File: config.mk
export PLATFORM = asap7
export DESIGN_NAME = wb_arbiter
export DESIGN_NICKNAME = d
export VERILOG_FILES = /design/src/rtl/riscv_pkg.sv /design/src/rtl/wb_arb_pick.sv /design/src/rtl/wb_arbiter.sv
export SDC_FILE = /design/constraint.sdc
export NUM_CORES = 1
export LEC_CHECK = 0
export BUFFER_PORTS_ARGS = -buffer_cell BUFx2_ASAP7_75t_R
export CAP_MARGIN = 15
export CORE_ASPECT_RATIO = 1.25
export CORE_MARGIN = 1
export CORE_UTILIZATION = 47
export CORNER = BC
export DETAILED_ROUTE_END_ITERATION = 10
export PLACE_DENSITY = 0.79
export SYNTH_ARGS = -nofsm -noshare
export SYNTH_HDL_FRONTEND = slang
export SYNTH_SLANG_ARGS = --single-unit
File: constraint.sdc
# times in ps, capacitances in fF
create_clock -name clk -period 1040 [get_ports clk]
set_input_delay 156 -clock clk [delete_from_list [all_inputs] [get_ports clk]]
set_output_delay 156 -clock clk [all_outputs]
set_load 5 [all_outputs]
File: src/rtl/riscv_pkg.sv
// rtl/riscv_pkg.sv - shared writeback result type for the wb_arbiter slice
// AL_SIZE sets the active-list depth; defaults to 32 entries when not supplied.
`ifndef AL_SIZE
`define AL_SIZE 32
`endif

package riscv_pkg;

   localparam int AL_IDX_W = $clog2(`AL_SIZE);

   typedef struct packed {
      logic [AL_IDX_W-1:0] al_idx;
      logic [31:0]         data;
      logic [5:0]          rd;
      logic                uses_rd;
   } wb_req_t;

endpackage

File: src/rtl/wb_arb_pick.sv
// rtl/wb_arb_pick.sv - picks the first NUM_WB set bits of mask scanning upward from start
// (wrapping); grant[p] is one-hot for port p, last is the final index granted.
module wb_arb_pick #(
   parameter int NUM_REQ = 4,
   parameter int NUM_WB  = 2,
   parameter int IDX_W   = (NUM_REQ > 1) ? $clog2(NUM_REQ) : 1
) (
   input  logic [NUM_REQ-1:0]             mask,
   input  logic [IDX_W-1:0]               start,
   output logic [NUM_WB-1:0][NUM_REQ-1:0] grant,
   output logic [IDX_W-1:0]               last
);

   always_comb begin
      int cnt;
      int idx;
      grant = '0;
      last  = start;
      cnt   = 0;
      idx   = 0;
      for (int k = 0; k < NUM_REQ; k++) begin
         idx = (int'(start) + k) % NUM_REQ;
         if (mask[idx] && cnt < NUM_WB) begin
            grant[cnt][idx] = 1'b1;
            last            = IDX_W'(idx);
            cnt             = cnt + 1;
         end
      end
   end

endmodule

File: src/rtl/wb_arbiter.sv
// rtl/wb_arbiter.sv - writeback arbiter: one holding buffer per requester feeding NUM_WB registered ports.
// WB_ARB_ROUND_ROBIN_EN selects rotating priority; otherwise lowest index wins.
module wb_arbiter
   import riscv_pkg::*;
#(
   parameter int NUM_REQ = 4,
   parameter int NUM_WB  = 2
) (
   input  logic                                clk,
   input  logic                                rst,
   input  logic                                flush,
   input  logic [NUM_REQ-1:0]                  req_valid,
   output logic [NUM_REQ-1:0]                  req_ready,
   input  logic [NUM_REQ-1:0][AL_IDX_W-1:0]    req_al_idx,
   input  logic [NUM_REQ-1:0][31:0]            req_data,
   input  logic [NUM_REQ-1:0][5:0]             req_rd,
   input  logic [NUM_REQ-1:0]                  req_uses_rd,
   output logic [NUM_WB-1:0]                   wb_valid,
   output logic [NUM_WB-1:0][AL_IDX_W-1:0]     wb_al_idx,
   output logic [NUM_WB-1:0][31:0]             wb_data,
   output logic [NUM_WB-1:0][5:0]              wb_rd,
   output logic [NUM_WB-1:0]                   wb_uses_rd
);

   localparam int IDX_W = (NUM_REQ > 1) ? $clog2(NUM_REQ) : 1;

   wb_req_t [NUM_REQ-1:0]          in_req;
   wb_req_t [NUM_REQ-1:0]          cand;
   wb_req_t [NUM_REQ-1:0]          buf_q;
   logic    [NUM_REQ-1:0]          buf_valid;
   logic    [NUM_REQ-1:0]          cand_valid;
   logic    [NUM_REQ-1:0]          mask;
   logic    [NUM_REQ-1:0]          granted;
   logic    [NUM_WB-1:0][NUM_REQ-1:0] grant;
   wb_req_t [NUM_WB-1:0]           port_next;
   wb_req_t [NUM_WB-1:0]           wb_q;
   logic    [IDX_W-1:0]            start;
   logic    [IDX_W-1:0]            last;

   assign req_ready  = ~buf_valid;
   assign cand_valid = buf_valid | req_valid;
   assign mask       = flush ? '0 : cand_valid;

   always_comb begin
      for (int i = 0; i < NUM_REQ; i++) begin
         in_req[i].al_idx  = req_al_idx[i];
         in_req[i].data    = req_data[i];
         in_req[i].rd      = req_rd[i];
         in_req[i].uses_rd = req_uses_rd[i];
         cand[i]           = buf_valid[i] ? buf_q[i] : in_req[i];
      end
   end

   always_comb begin
      granted = '0;
      for (int p = 0; p < NUM_WB; p++) begin
         granted      = granted | grant[p];
         port_next[p] = '0;
         for (int i = 0; i < NUM_REQ; i++) begin
            if (grant[p][i]) port_next[p] = cand[i];
         end
      end
   end

   wb_arb_pick #(
      .NUM_REQ (NUM_REQ),
      .NUM_WB  (NUM_WB),
      .IDX_W   (IDX_W)
   ) u_pick (
      .mask  (mask),
      .start (start),
      .grant (grant),
      .last  (last)
   );

`ifdef WB_ARB_ROUND_ROBIN_EN
   logic [IDX_W-1:0] rr_ptr;

   assign start = rr_ptr;

   // Any set mask bit implies at least one grant; flush forces mask to zero.
   always_ff @(posedge clk or posedge rst) begin
      if (rst) begin
         rr_ptr <= '0;
      end else if (|mask) begin
         rr_ptr <= IDX_W'((int'(last) + 1) % NUM_REQ);
      end
   end
`else
   logic unused_last;

   assign start       = '0;
   assign unused_last = ^last;
`endif

   always_ff @(posedge clk or posedge rst) begin
      if (rst) begin
         buf_valid <= '0;
         buf_q     <= '0;
         wb_valid  <= '0;
         wb_q      <= '0;
      end else begin
         for (int i = 0; i < NUM_REQ; i++) begin
            buf_valid[i] <= !flush && cand_valid[i] && !granted[i];
            // Load only into an empty buffer so a held result is never overwritten.
            if (!buf_valid[i] && req_valid[i]) buf_q[i] <= in_req[i];
         end
         for (int p = 0; p < NUM_WB; p++) begin
            wb_valid[p] <= |grant[p];
            if (|grant[p]) wb_q[p] <= port_next[p];
         end
      end
   end

   always_comb begin
      for (int p = 0; p < NUM_WB; p++) begin
         wb_al_idx[p]  = wb_q[p].al_idx;
         wb_data[p]    = wb_q[p].data;
         wb_rd[p]      = wb_q[p].rd;
         wb_uses_rd[p] = wb_q[p].uses_rd;
      end
   end

endmodule

* Word level (Yosys, flattened, before mapping)
Index checks and enable logic that the tools add are counted.
** Storage, ports and cells
- Word-level logic and storage cells :: 98
- Output and inout bits :: 94
- Input port bits :: 183
- Register bits :: 270
** Operators by class
- Bitwise operators :: 6
- Reduce and logical (&&, ||, !) cells :: 29
- Order comparisons :: 9
- Add/sub/neg operators :: 2
- Mux-type cells :: 26
** Operators with widths (number)
- 2-to-1 mux 44 bit :: 12
- less-than comparator 32 x 3 -> 1 bit (second input constant) :: 4
- greater-or-equal comparator 32 x 1 -> 1 bit (second input constant) :: 2
- 2-to-1 mux 32 bit :: 2
- adder 32 x 2 -> 32 bit (second input constant) :: 1
- 2-to-1 mux 8 bit :: 3
- logical AND 1 bit :: 18
- OR 8 bit :: 2
- demux 4 bit (select 1 bit) :: 3
- logical NOT 1 bit :: 9
- 2-to-1 mux 4 bit :: 2
- OR 4 bit :: 2
- OR 4 x 8 -> 8 bit :: 1
- OR reduction 4 bit :: 2
- less-than comparator 1 x 2 -> 1 bit (second input constant) :: 2
- NOT 4 bit :: 1
- 2-to-1 mux 3 bit :: 1
- adder 1 x 1 -> 2 bit (second input constant) :: 1
- 2-to-1 mux 1 bit :: 2
- 2-to-1 mux 2 bit :: 1
- greater-or-equal comparator 1 bit (second input constant) :: 1

* Depth between registers and ports, before layout
Gate-level depths: netlist of the first run.
- Word-level depth :: 19
- Mapped depth :: 7
- Mapped depth without buffers :: 5

* Hierarchy
A second synthesis of the first run with hierarchy kept.
** Unflattened totals
- Cells, all modules :: 1754
- Area total of the unflattened synthesis :: 245.104 sq um
** Modules (own cells, without submodules)
- wb_arbiter :: seq. area each 102.352 sq um, cells each 1683, times used 1, area each 237.639 sq um
- wb_arb_pick :: seq. area each 0.000 sq um, cells each 71, times used 1, area each 7.465 sq um

* Worst setup path before layout of the first run
Ideal clock, no wire load.
- Path kind :: input -> register
- From :: input port req_valid[2]
- To :: register wb_q (netlist bit wb_data[10])
- Setup slack :: 746.5 ps
- Setup time :: 14.7 ps
- Buffers on the path :: 1
- Data required time :: 1025.3 ps
- Arrival :: 278.8 ps
- Cell stages on the path :: 6
- Cells stage by stage :: INVx1 NAND2x1 AND4x2 BUFx3 AO222x2 OA22x2
** Between the ends
- Cells in the longest elaborated chain, start to end :: 11
- Elaborated cells on any way between the ends :: 19
- Classes of those cells :: order compare (3); mux (10); bitwise (2); reduce/logical (4)
** RTL lines
- from (decl) :: RTL line wb_arbiter.sv:12 : input logic [NUM_REQ-1:0] req_valid,
- OR 4 bit * :: RTL line wb_arbiter.sv:41 : assign cand_valid = buf_valid | req_valid;
- 2-to-1 mux 4 bit * :: RTL line wb_arbiter.sv:42 : assign mask = flush ? '0 : cand_valid;
- logical AND 1 bit * :: RTL line wb_arb_pick.sv:23 : if (mask[idx] && cnt < NUM_WB) begin
- 2-to-1 mux 32 bit :: RTL line wb_arb_pick.sv:23
- greater-or-equal comparator 32 x 1 -> 1 bit (implied by the code), or another cell as far along :: RTL line wb_arb_pick.sv:24 : grant[cnt][idx] = 1'b1;
- logical AND 1 bit (implied by the code), or another cell as far along :: RTL line wb_arb_pick.sv:24
- 2-to-1 mux 4 bit (implied by the code) or 2-to-1 mux 8 bit (tied branches) :: RTL line wb_arb_pick.sv:24, wb_arb_pick.sv:23
- demux 4 bit (select 1 bit) or 2-to-1 mux 44 bit (tied branches) :: RTL line wb_arb_pick.sv:24, wb_arbiter.sv:60
- OR 8 bit (no source line) or 2-to-1 mux 44 bit (tied branches)
- 2-to-1 mux 8 bit * :: RTL line wb_arb_pick.sv:23
- OR reduction 4 bit or 2-to-1 mux 44 bit (tied branches) :: RTL line wb_arbiter.sv:110, wb_arbiter.sv:60
- to (signal, indexed assignment) :: RTL line wb_arbiter.sv:110 : if (|grant[p]) wb_q[p] <= port_next[p];
- to (decl) :: RTL line wb_arbiter.sv:36 : wb_req_t [NUM_WB-1:0] wb_q;
Every way passes the cells marked *; elsewhere a longest branch is shown, timed or not.
A chain may end at the register's enable or synchronous reset.

* Final worst setup path of the first run
- From :: input port req_valid[1]
- To :: register wb_q (netlist bit wb_data[39])
** Between the ends
- Cells in the longest elaborated chain, start to end :: 14
- Elaborated cells on any way between the ends :: 30
- Classes of those cells :: add/sub (1); order compare (6); mux (14); bitwise (3); reduce/logical (6)
** RTL lines (RTL line)
- OR 4 bit * :: wb_arbiter.sv:41
- 2-to-1 mux 4 bit * :: wb_arbiter.sv:42
- logical AND 1 bit * :: wb_arb_pick.sv:23
- 2-to-1 mux 32 bit :: wb_arb_pick.sv:23
- less-than comparator 32 x 3 -> 1 bit or greater-or-equal comparator 32 x 1 -> 1 bit (tied branches) :: wb_arb_pick.sv:23, wb_arb_pick.sv:24
- logical AND 1 bit (on tied branches) :: wb_arb_pick.sv:23, wb_arb_pick.sv:24
- 2-to-1 mux 32 bit or 2-to-1 mux 3 bit (tied branches) :: wb_arb_pick.sv:23, wb_arb_pick.sv:24
- greater-or-equal comparator 32 x 1 -> 1 bit (implied by the code), or another cell as far along :: wb_arb_pick.sv:24
- logical AND 1 bit (implied by the code), or another cell as far along :: wb_arb_pick.sv:24
- 2-to-1 mux 4 bit (implied by the code) or 2-to-1 mux 8 bit (tied branches) :: wb_arb_pick.sv:24, wb_arb_pick.sv:23
- demux 4 bit (select 1 bit), or another cell as far along :: wb_arb_pick.sv:24
- OR 8 bit (no source line), or another cell as far along
- 2-to-1 mux 8 bit * :: wb_arb_pick.sv:23
- OR reduction 4 bit or 2-to-1 mux 44 bit (tied branches) :: wb_arbiter.sv:110, wb_arbiter.sv:60
Marks and branches as above.

==> impl.org, run 1 <==
** Run status
- The run finished with clean final reports.

** Worst setup path
- Arrival time of the worst setup path :: 442 ps
- WP data required :: 1085 ps
- The worst setup path is captured at a flop.
- In this design, the stage delay of the slowest critical-path cell is 106 ps.
- CP max FO :: 49
- The worst setup path is launched from an input pin.
- The setup path with the least slack is of type input pin to flop.
- Slowest cell on the critical path :: AND3x1_ASAP7_75t_R
- Worst-path cell chain :: BUFx2, XOR2x2, AND3x1, AO32x1, AO221x2

** Drt
- After detailed routing, the number of remaining DRC violations is 0.
- Count of vias placed by the detailed router :: 11846
- The final layout contains routed wiring with a total length of 3930 um.
- Number of iterations in the first detailed-routing pass :: 6
- After detailed routing, the average wire length per cell comes to 2.60 um.
- Once detail routing completed, the nets flagged for antenna violations numbered 0.
- Vias/cell :: 7.83
- Detailed routing placed a total of 503 um of wire on M4.
- After detailed routing, the wire length on M2 is 1220 um.
- Iteration-0 DRC count of the detailed router :: 347
- Summed over all nets, wire length on M3 after detailed routing comes to 2010 um.

** GRT
- First-pass GRT wire length :: 5920 um
- Total GRT Usage :: 12.0%
- Overall overflow remaining after global route :: 0
- Number of global-route vias before repair :: 10908
- Entering global routing, the biggest net connects 113 pins.

** Finish
- 0 antenna diodes ended up in the layout.
- Share of post-route cells with drive strength above 1 :: 49.7%
- Final Non-Filler Cells :: 1513
- With fillers left out, the area of the finished cells amounts to 178 um^2.
- Fill cells in the final layout number 1580.
- Compared with the post-synthesis result, the final layout area differs by 21.6%.
- Number of nets in the final layout :: 1539

** Place
- In this run the cell area measured after placement is 172 um^2.
- HPWL Detailed :: 2610 um
- Placer Congestion :: 0.553
- Once placement completed, the tool counted placed cells totaling 1480.
- Input and output buffers added on the ports amount to 274.
- Pre-CTS worst setup slack :: 593 ps

** Clocking
- CTS placed an instance of BUFx4_ASAP7_75t_R at the clock tree root.
- Number of buffers between clock root and the deepest sink :: 2
- Clock-pin transition on the worst setup and hold timing paths :: 12 ps
- For the worst-skew pair, the clock arrives at the later sink with an insertion delay of 65 ps.
- H-tree lvl count :: 4
- The number of hold buffers added after CTS was 0.
- TritonCTS built the clock tree.
- The tree built by TritonCTS fans out to 180 sinks.
- Num CTS Buffers :: 17
- In this run, post-CTS repair resized a total of 0 instances.
- Post-CTS setup repair buffer count :: 0

** Floorplan
- Die width :: 17.8 um
- The core region is 305 um^2.
- From bottom edge to top edge, the die measures 21.7 um.
- After floorplanning, the core was divided into 72 placement rows.
- Die ar. :: 386 um^2
- During I/O placement, the number of pins put on the boundary was 277.
- For this configuration, the core starts out at a cell density of 47.8%.

** Pwr
- Clock group share of total power :: 30.7%
- In this run switching power makes up 33.8% of total power.
- IR analysis of the VDD net gives a maximum drop of 1520 uV.
- In this run the power density over the cells is 4120 mW/mm^2.
- Post-route total power :: 0.732 mW
- Internal Power :: 0.485 mW
- NetSw :: 0.247 mW
- Proportion of power drawn by combinational gates :: 30.7%
- Per report_power, the sequential group accounts for 38.6% of the total.
- The analysis attributes to cell leakage a power of 82.8 nW.

** STA
- Number of pins exceeding their max-slew limit in the final report :: 0
- Adding up every negative setup slack in the final design gives 0 ps.
- Between clock sinks in the finished design, the worst skew comes to 4.71 ps.
- Final setup violating endpoints :: 0
- Max frequency :: 2520 MHz
- Smallest setup slack after layout :: 643 ps
- At the pin with the least slew margin, the transition time is 305 ps.
- Dividing the final minimum period by the clock period gives 38.2%.
- The worst path needs 397 ps of the cycle, external delays included.
- The final hold violation count is 0.
- Setup repair after global routing missed its margin :: no
- Max-Slew Margin vs Limit :: 4.78%

** Synthesis
- Total standard cell area after synthesis :: 146 um^2
- Portion of synthesized cell area occupied by the leading cell type :: 46.7%
- The cell count after synthesis came out at 960.
- Post-synth cell types :: 27
- By area the synthesized netlist is led by DFFASRHQNx1_ASAP7_75t_R 47%, OA21x2_ASAP7_75t_R 15%, NAND2x1_ASAP7_75t_R 11%, AO222x2_ASAP7_75t_R 5.3%, OA22x2_ASAP7_75t_R 4.4%.
- A synthesized cell averages 0.152 um^2.
- Synth area leader :: DFFASRHQNx1_ASAP7_75t_R
- Count of synthesis-stage warnings from yosys :: 1
- Share of the yosys chip area belonging to registers :: 46.7%
- After synthesis the netlist holds a flip-flop and latch count of 180.

** Run
- Max_cap viols :: 0

** Worst hold path
- The min-delay analysis places its worst path in the category flop to flop.
power groups by stage:
stage | registers [mW] | logic [mW] | clock network, mW
3_5_place_dp | 0.288 | 0.222 | 0
5_1_grt | 0.284 | 0.232 | 0.233
3_3_place_gp | 0.287 | 0.221 | 0
2_1_floorplan | 0.289 | 0.166 | 0
4_1_cts | 0.283 | 0.223 | 0.225
6_report | 0.283 | 0.225 | 0.225
stage by stage:
stage | hold slack (ps) | utilization [%]
global route | 49.9 | 58.2
floorplan | 47.3 | -
CTS | 48.7 | 58.0
global placement | 47.9 | 56.4
finish | 48.6 | 58.2
detailed placement | 48.3 | 56.4
routing by layer:
metal	share of wire [%]	global-route usage [%]	vias up
M1	-	-	4079
M2	31	25.0	6476
M3	51	25.1	1092
M4	13	4.51	195
M5	4.9	4.20	4
M6	0	0	0
M7	0	0	-
state kept, by name (all words and copies together), names as in the netlist:
signal      flops
buf_q          88
wb_data        64
wb_rd          12
wb_al_idx      10
buf_valid       2
wb_uses_rd      2
wb_valid        2
final timing paths:
check	slack [ps]	depth (start not counted)	startpoint	endpoint
max	643	5	req_valid[1]	wb_data[39]
min	49	2	buf_q[151]	buf_q[151]
max reg2reg	714	6	buf_valid[2]	wb_data[4]
min reg2reg	49	2	buf_q[151]	buf_q[151]
max in group asynchronous	757	4	rst	wb_data[1]
min in group asynchronous	110	2	rst	buf_q[118]
cells in the mapped netlist:
library cell / instances
AO32x1_ASAP7_75t_R: 44
TIEHIx1_ASAP7_75t_R: 1
NAND2x2_ASAP7_75t_R: 1
INVx1_ASAP7_75t_R: 94
BUFx2_ASAP7_75t_R: 73
OR2x2_ASAP7_75t_R: 1
OA211x2_ASAP7_75t_R: 1
AND3x1_ASAP7_75t_R: 3
AO31x2_ASAP7_75t_R: 1
OA22x2_ASAP7_75t_R: 44
NOR2x1_ASAP7_75t_R: 1
OA21x2_ASAP7_75t_R: 221
AND2x2_ASAP7_75t_R: 2
DFFASRHQNx1_ASAP7_75t_R: 180
BUFx3_ASAP7_75t_R: 8
BUFx4f_ASAP7_75t_R: 1
XOR2x2_ASAP7_75t_R: 1
NAND2x1_ASAP7_75t_R: 179
AO221x2_ASAP7_75t_R: 40
AO221x1_ASAP7_75t_R: 4
AND4x2_ASAP7_75t_R: 1
AO222x2_ASAP7_75t_R: 44
INVx2_ASAP7_75t_R: 4
AO21x2_ASAP7_75t_R: 2
OAI21x1_ASAP7_75t_R: 3
NAND3x1_ASAP7_75t_R: 1
BUFx6f_ASAP7_75t_R: 5
cell families (layout without fill, tap and decap cells):
logic type                count (synthesis)  after routing  synth area share, %
AOI/OAI and AO/OA                       404            404                 34.0
buffers and inverters                   185            413                 7.68
and+or+nand+nor                         189            189                 11.4
DFF                                     180            180                 46.7
xor gates and xnor gates                  1              1                0.110
other                                     1            182               0.0299
cell type report:
| class | instances | area [um^2] | share of cell area [%] |
|---|---|---|---|
| multi-input combinational | 594 | 66.7 | 37.5 |
| inverter | 98 | 4.37 | 2.46 |
| tie | 182 | 7.96 | 4.48 |
| timing repair buffer | 283 | 21.1 | 11.9 |
| clock buffer | 23 | 4.33 | 2.44 |
| clock inverter | 9 | 0.816 | 0.460 |
| tap | 144 | 4.20 | 2.36 |
| sequential | 180 | 68.2 | 38.4 |
worst max-delay path, delay by kind of cell:
family                 cells  cell delay [ps]
AO/OA/AOI/OAI              2               58
XOR/XNOR                   1               45
AND/OR/NAND/NOR            1              106
buffers and inverters      1               59
placed cells by master (no fill, tap or decap):
cell type                  n
AND3x1_ASAP7_75t_R         3
BUFx3_ASAP7_75t_R          7
AO21x2_ASAP7_75t_R         2
NAND2x2_ASAP7_75t_R        3
AO32x1_ASAP7_75t_R        44
NAND2x1_ASAP7_75t_R      177
TIEHIx1_ASAP7_75t_R      182
DFFASRHQNx1_ASAP7_75t_R  180
NOR2x1_ASAP7_75t_R         1
BUFx8_ASAP7_75t_R          2
AND2x2_ASAP7_75t_R         2
INVx3_ASAP7_75t_R          3
AO31x2_ASAP7_75t_R         1
INVx2_ASAP7_75t_R          4
AO221x1_ASAP7_75t_R        4
AO221x2_ASAP7_75t_R       40
BUFx16f_ASAP7_75t_R        1
AO222x2_ASAP7_75t_R       44
OA22x2_ASAP7_75t_R        44
BUFx12_ASAP7_75t_R         2
OAI21x1_ASAP7_75t_R        3
NAND3x1_ASAP7_75t_R        1
XOR2x2_ASAP7_75t_R         1
OA21x2_ASAP7_75t_R       221
BUFx6f_ASAP7_75t_R         1
INVx1_ASAP7_75t_R         93
OR2x2_ASAP7_75t_R          1
AND4x2_ASAP7_75t_R         1
BUFx10_ASAP7_75t_R        16
INVx4_ASAP7_75t_R          3
INVx5_ASAP7_75t_R          4
BUFx4_ASAP7_75t_R          1
BUFx2_ASAP7_75t_R        276
OA211x2_ASAP7_75t_R        1
Power figures use the tool's default switching activity.
==> inputs of run 2 (changes only) <==
==> constraint.sdc (replaced) <==
# times in ps, capacitances in fF
create_clock -name clk -period 410 [get_ports clk]
set_input_delay 61.5 -clock clk [delete_from_list [all_inputs] [get_ports clk]]
set_output_delay 61.5 -clock clk [all_outputs]
set_load 5 [all_outputs]
==> run 2 against run 1 <==
Against the previous run:
- register-to-register slack worse by 580 ps
- clock-buffer cell count down 1
- via count up 0.84%
- critical path type is now flop to flop
- largest cell class unchanged
==> impl.org, run 2 (synthesized netlist as in run 1, its figures left out) <==
** Run status
- Run status :: finished clean

** Drt
- The count of nets left with antenna violations once routing finished came out at 0.
- The first TritonRoute pass finished after 4 iterations.
- The routed design has 3940 um of wire.
- In the routed layout, each cell is associated on average with a via count of 7.85.
- For this run, design rule violations remaining after detail routing come to 0.
- The routed layout has 11946 vias.
- The first routing iteration left 302 violations.
- After detailed routing, the average wire length per cell comes to 2.59 um.

** Place
- At the end of routability-driven placement, the weighted congestion stood at 0.565.
- Buffers on Ports :: 274
- Counting tap cells, the placed design contains a total of 1490 instances.
- HPWL Detailed :: 2690 um

** Worst setup path
- Data on the critical path arrives at its endpoint at 325 ps.
- The worst register-to-register path begins at buf_valid[2].
- The largest single stage delay on the critical path is 65 ps.
- CP Capture Type :: flop
- Crit Path Category :: flop to flop
- Critical path startpoint category :: flop
- Data on the critical path is required at its endpoint by 458 ps.
- CP bufs+invs :: 1
- In this run the worst setup path begins at buf_valid[2].
- Worst r2r path cells :: 5
- CP max FO :: 28
- The endpoint identified for the worst register-to-register timing path is wb_data[55].
- CP top delay family :: simple AND/OR/NAND/NOR gates
- Reg-to-reg slack, setup :: 134 ps
- Slowest cell on the critical path :: DFFASRHQNx1_ASAP7_75t_R
- Worst-path cell chain :: NAND2x1, AND3x1, BUFx3, AO32x1, AO221x2

** Finish
- Commonest non-fill, non-tap cell in the layout :: BUFx2_ASAP7_75t_R
- Max FFs per register :: 88
- The repair_antennas step left the layout with diodes totalling 0.
- Final Non-Filler Cells :: 1522
- The library cells used most frequently in the layout, excluding fill and tap cells, are 276 x BUFx2_ASAP7_75t_R, 221 x OA21x2_ASAP7_75t_R, 182 x TIEHIx1_ASAP7_75t_R, 180 x DFFASRHQNx1_ASAP7_75t_R, 177 x NAND2x1_ASAP7_75t_R.
- Share of post-route cells with drive strength above 1 :: 50.1%
- The net count of the finished layout is 1548.
- Relative to the synthesized area, the layout overhead comes to 22.3%.
- Once layout is complete, the utilization of the core stands at 58.5%.
- Top reg by flops :: buf_q

** STA
- Number of pins exceeding their max-slew limit in the final report :: 0
- For the final routed database, the setup TNS stands at 0 ps.
- Max frequency :: 3620 MHz
- Final period util :: 67.4%
- Across the routed clock network, the largest skew measured is 3.73 ps.
- Final setup violating endpoints :: 0
- Setup repair after global routing missed its margin :: no
- At the pin with the least slew margin, the transition time is 177 ps.
- The final hold violation count is 0.
- Max-Slew Margin vs Limit :: 44.7%
- Counting I/O delays and the setup requirement, the final critical path takes 276 ps.

** Floorplan
- The initialized floorplan defines 72 standard-cell rows.
- DIE HEIGHT :: 21.7 um
- Total I/O pin count :: 277
- For this configuration, the core starts out at a cell density of 47.8%.
- Area of the core :: 305 um^2
- Die ar. :: 386 um^2
- The die is 17.8 um wide.

** GRT
- The number of global-route vias before repair is 10984.
- Total GRT Usage :: 12.1%
- Maximum number of pins on one net before global-route repair :: 90
- First-pass GRT wire length :: 5960 um
- Overall overflow remaining after global route :: 0

** Clocking
- Num CTS Buffers :: 17
- In this run the clock root is driven by a BUFx4_ASAP7_75t_R.
- H-tree lvl count :: 4
- Post-CTS Hold Fix Bufs :: 0
- The clock net in this run drives a total of 180 sinks.
- After clock tree synthesis, the repair step resized 0 gates.
- Post-CTS setup repair buffer count :: 0
- The clock reaches the later pin of the worst-skew pair after 64 ps.
- Clock tree from TritonCTS :: done
- In this run the deepest clock path goes through 2 buffers.
- Clock-pin slew was measured on the worst setup and hold paths at 13 ps.

** Run
- Max_cap viols :: 0

** Pwr
- The completed layout was analyzed and its total power is 1.84 mW.
- For this design the static power due to leakage is 83.7 nW.
- In this run the power density over the cells is 10300 mW/mm^2.
- VDD sags by at most 3980 uV.

** Worst hold path
- The path class of the tightest hold or removal check is input pin to asynchronous set/reset pin.
[run 2: worst max-delay path by stage]
stage               cells past startpoint           to  slack, ps
global placement                        6  wb_data[55]        106
detailed placement                      6  wb_data[58]        107
finish                                  5  wb_data[55]        134
global route                            5  wb_data[53]        129
floorplan                               1   buf_q[100]          9
CTS                                     5  wb_data[55]        139
[run 2: layout make-up]
class                           instances  area (um^2)
Sequential cell                       180         68.2
Clock inverter                         10        0.860
Tie cell                              182         7.96
Timing Repair Buffer                  292         22.1
Tap cell                              144         4.20
Fill cell                            1536          127
Multi-Input combinational cell        594         66.7
Inverter                               98         4.37
Clock buffer                           22         4.16
[run 2: report_power, final]
part	switching, mW	internal (mW)	total, mW
clock network	0.261	0.295	0.556
registers	0.0487	0.668	0.716
logic	0.317	0.256	0.572
[run 2: worst reg2reg max path: stages, from the launching register on]
cell	delay, ps
DFFASRHQNx1_ASAP7_75t_R	65
NAND2x1_ASAP7_75t_R	39
AND3x1_ASAP7_75t_R	61
BUFx3_ASAP7_75t_R	43
AO32x1_ASAP7_75t_R	36
AO221x2_ASAP7_75t_R	17
[run 2: metrics by stage]
stage | cell area [um^2] | setup WS, ps | hold slack, ps
6_report | 179 | 134 | 5.19
5_1_grt | 179 | 129 | 4.97
4_1_cts | 179 | 139 | 7.27
2_1_floorplan | 154 | 9.18 | 47.3
3_3_place_gp | 173 | 106 | 47.9
3_5_place_dp | 174 | 107 | 48.2
[run 2: metal layers]
| metal | vias to the layer above | global-route usage [%] | wire length, um |
|---|---|---|---|
| M1 | 4097 | - | - |
| M2 | 6526 | 26.4 | 1270 |
| M3 | 1106 | 24.7 | 1940 |
| M4 | 210 | 4.23 | 550 |
| M5 | 5 | 4.09 | 182 |
| M6 | 2 | 0.0324 | 2 |
| M7 | - | 0.0719 | 2 |
==> inputs of run 3 (changes only) <==
--- a/config.mk
+++ b/config.mk
@@ -5,6 +5,7 @@
 export SDC_FILE = /design/constraint.sdc
 export NUM_CORES = 1
 export LEC_CHECK = 0
+export ABC_AREA = 1
 export BUFFER_PORTS_ARGS = -buffer_cell BUFx2_ASAP7_75t_R
 export CAP_MARGIN = 15
 export CORE_ASPECT_RATIO = 1.25
@@ -12,7 +13,7 @@
 export CORE_UTILIZATION = 47
 export CORNER = BC
 export DETAILED_ROUTE_END_ITERATION = 10
-export PLACE_DENSITY = 0.79
+export PLACE_DENSITY = 0.81
 export SYNTH_ARGS = -nofsm -noshare
 export SYNTH_HDL_FRONTEND = slang
 export SYNTH_SLANG_ARGS = --single-unit
==> constraint.sdc (replaced) <==
# times in ps, capacitances in fF
create_clock -name clk -period 240 [get_ports clk]
set_input_delay 36 -clock clk [delete_from_list [all_inputs] [get_ports clk]]
set_output_delay 36 -clock clk [all_outputs]
set_load 5 [all_outputs]
==> run 3 against run 2 <==
Against the previous run:
- hold slack got worse by 3.1 ps
- clock-buffer cell count fell by 3
- critical path type is now flop to primary output
- clock power rose by 130%
- combinational power rose by 120%
- via count increased by 17%
- largest power group is now clock
==> impl.org, run 3 <==
** STA
- In this run the tightest slew margin relative to its limit is 61.0%.
- Number of pins exceeding their max-slew limit in the final report :: 0
- Clock tree skew after final layout :: 6.46 ps
- Setup repair after global routing could not meet its margin everywhere.
- The worst path needs 238 ps of the cycle, external delays included.
- Hold violation total from the final report :: 0
- Setup violations remaining at the end of the flow were counted as 0.
- Final period util :: 99.1%
- Least-Margin Pin Slew :: 125 ps
- Minimum hold slack :: 2.09 ps
- Accumulated negative setup slack :: 0 ps
- Static timing analysis puts the maximum clock frequency at 4200 MHz.

** Drt
- Iteration-0 DRC count of the detailed router :: 252
- Count of vias placed by the detailed router :: 14025
- Wirelength per Cell :: 2.15 um
- Dividing the detail-routed via count by the number of cells gives 6.67.
- Total DRC errors in the routed layout :: 0
- The first detailed-routing pass took 4 iterations.
- Antenna viol nets, final :: 0
- Summed over all layers, the routed wires come to 4520 um.

** Worst setup path
- CP max FO :: 45
- The slowest stage of the critical path is the DFFASRHQNx1_ASAP7_75t_R cell.
- By instance count, the cell type seen most on the critical path is BUFx6f_ASAP7_75t_R.
- CP top delay family :: buffers and inverters
- STA classifies the critical path endpoint as a primary output.
- STA classifies the critical path startpoint as a flop.
- On the worst path, the slowest cell contributes a delay of 53 ps.
- Data on the critical path arrives at its endpoint at 202 ps.
- Walking the worst path, the cells encountered are BUFx6f, BUFx6f.
- The critical path contains buffers and inverters numbering 2 combined.
- Crit Path Category :: flop to primary output
- At the worst endpoint, the required time is 204 ps.

** Floorplan
- The die covers 454 um^2.
- The die is 19.3 um wide.
- The initial utilization of the core area, before any placement, comes to 47.6%.
- Total I/O pin count :: 277
- The floorplan has 79 rows.
- The total area inside the core boundary comes to 367 um^2.
- DIE HEIGHT :: 23.6 um

** Synthesis
- Count of synthesis-stage warnings from yosys :: 1
- Synth area leader :: DFFASRHQNx1_ASAP7_75t_R
- Share of the yosys chip area belonging to registers :: 39.0%
- Synthesis produced 1313 cells.
- Synthesis inferred 180 register bits.
- By area the synthesized netlist is led by DFFASRHQNx1_ASAP7_75t_R 39%, NAND2x1_ASAP7_75t_R 13%, AOI21x1_ASAP7_75t_R 9.1%, NAND2x2_ASAP7_75t_R 8.2%, NOR2x1_ASAP7_75t_R 6.7%.
- Summed over its instances, the top area cell type makes up 39.0% of the synthesized netlist area.
- Post-synth ARST share :: 100%
- Most used DFF post-synth :: DFFASRHQNx1_ASAP7_75t_R
- Yosys instantiated no cell more often than NAND2x1_ASAP7_75t_R.
- Total standard cell area after synthesis :: 175 um^2
- Ranking of synthesized cells by instance count :: 255 x NAND2x1_ASAP7_75t_R, 180 x DFFASRHQNx1_ASAP7_75t_R, 145 x INVx1_ASAP7_75t_R
- Post-synth cell types :: 23
- Averaged over all synthesized cells, the footprint is 0.133 um^2.

** GRT
- Entering global routing, the biggest net connects 54 pins.
- Total GRT Usage :: 12.3%
- The global routing stage identified its most utilized layer as M3.
- Global routing M4 resource utilization :: 3.52%
- Global routing used 26.4% of the available M3 tracks.
- Global routing finished with a remaining overflow of 0.
- The first global-routing pass estimated 7010 um of wire.
- M2 Resource Use GR :: 26.2%
- The number of global-route vias before repair was 13485.

** Worst hold path
- Worst hold path type :: input pin to flop

** Pwr
- NetSw :: 1.43 mW
- Leakage component of the power :: 119 nW
- Worst vdd rail ir drop :: 7300 uV
- Power spread over the standard cell area amounts to 16500 mW/mm^2.
- Switching power share of the total :: 38.3%
- Cell internal power was estimated by the tool at 2.30 mW.
- Proportion of power drawn by combinational gates :: 33.8%
- Flop pwr share :: 32.1%
- Clock group share of total power :: 34.1%

** Clocking
- Clock tree from TritonCTS :: done
- Clock latency on the worst-skew pair, taken at its later pin, is 62 ps.
- Number of buffers between clock root and the deepest sink :: 2
- Clock sink count :: 180
- The number of clock buffers added by TritonCTS is 17.
- Root Driver :: BUFx8_ASAP7_75t_R
- Clock-pin transition on the worst setup and hold timing paths :: 11 ps
- The H-tree was split into 4 levels.

** Finish
- The library cells used most frequently in the layout, excluding fill and tap cells, are 459 x BUFx2_ASAP7_75t_R, 255 x NAND2x1_ASAP7_75t_R, 182 x TIEHIx1_ASAP7_75t_R, 180 x DFFASRHQNx1_ASAP7_75t_R, 144 x INVx1_ASAP7_75t_R.
- The register with the most flip-flops in the layout has 88 of them.
- In the final layout, the share of cells above drive strength 1 is 33.3%.
- Number of antenna diodes :: 0
- Filler cells :: 1772
- Number of nets in the final layout :: 2115
- The library cell used most frequently in the layout, excluding fill and tap cells, is BUFx2_ASAP7_75t_R.
- The register with the most flip-flops in the final layout is buf_q.
- The area growth from synthesis to layout is 29.3%.
- Final Non-Filler Cells :: 2103

** Run
- Max_cap viols :: 0

** Run status
- Run status :: finished clean

** Place
- HPWL Detailed :: 3240 um
- Placer Congestion :: 0.575
- Cell count after placement :: 1885
- Buffers on Ports :: 274
## run 3: cell types whose count changed after synthesis, moves of 44 or more
cell / before / now
NAND2x2_ASAP7_75t_R: 1 / 98
AO222x2_ASAP7_75t_R: 44 / 0
INVx1_ASAP7_75t_R: 94 / 145
OAI21x1_ASAP7_75t_R: 3 / 91
AOI21x1_ASAP7_75t_R: 0 / 136
AO32x1_ASAP7_75t_R: 44 / 0
NAND2x1_ASAP7_75t_R: 179 / 255
OA21x2_ASAP7_75t_R: 221 / 1
NOR2x1_ASAP7_75t_R: 1 / 135
AO21x1_ASAP7_75t_R: 0 / 132
OA22x2_ASAP7_75t_R: 44 / 0
## run 3: worst min-delay path: stages
cell	delay, ps
BUFx2_ASAP7_75t_R	13
AOI21x1_ASAP7_75t_R	8
NAND2x1_ASAP7_75t_R	6
AOI21x1_ASAP7_75t_R	7
NAND2x2_ASAP7_75t_R	5
## run 3: cell type report
class                   count  area [um^2]  share of cell area (%)
tie cells                 182         7.96                    3.52
well taps                 158         4.61                    2.04
clock inverters            13         2.39                    1.06
repair buffers            505         39.1                    17.3
inverters                 147         6.53                    2.89
clock buffers              19         5.72                    2.53
flip-flops and latches    180         68.2                    30.2
multi-input cells         899         91.7                    40.5
## run 3: through the flow
step	worst slack, ps	total power, mW	utilization [%]	cell area [um^2]
after floorplan	17.6	2.12	-	183
after CTS	1.94	3.73	61.2	225
after global routing	-5.45	3.83	61.6	226
final	2.10	3.73	61.6	226
after global placement	17.8	2.38	55.6	204
after detailed placement	12.8	2.40	55.6	204
## run 3: final timing paths
path                       slack [ps]    startpoint  depth (start not counted)           end
max in group asynchronous         147           rst                          5      wb_rd[3]
max                                 2  buf_valid[2]                          2  req_ready[2]
min reg2reg                        50   wb_data[58]                          3   wb_data[58]
min in group asynchronous           7           rst                          4    wb_data[7]
min                                 2     req_rd[7]                          5      wb_rd[1]
max reg2reg                        15  buf_valid[2]                          7    wb_data[6]
## run 3: power by group through the flow
stage	clock [mW]	sequential [mW]	combinational (mW)
CTS	1.28	1.20	1.25
global route	1.32	1.20	1.31
floorplan	0	1.21	0.909
detailed placement	0	1.21	1.18
finish	1.27	1.20	1.26
global placement	0	1.21	1.17
## run 3: cell families (layout without fill, tap and decap cells)
family	after synthesis	after routing	synth area share [%]
AND/OR/NAND/NOR	539	539	30.5
AO/OA/AOI/OAI	360	360	21.8
buffers and inverters	233	684	8.73
flip-flops	180	180	39.0
other	1	182	0.0250
## run 3: timing repair
| item | CTS | global route |
|---|---|---|
| hold buffers | 166 | 20 |
| endpoints found under the hold margin | 159 | 24 |
| setup buffers | 0 | 0 |
| setup endpoints to repair | 1 | 2 |
| gates resized for setup | 3 | 4 |
## run 3: layer usage
metal	wire, um	part of all wire [%]
M6	0	0
M5	208	4.6
M3	2320	51
M4	563	12
M2	1430	32
M7	0	0
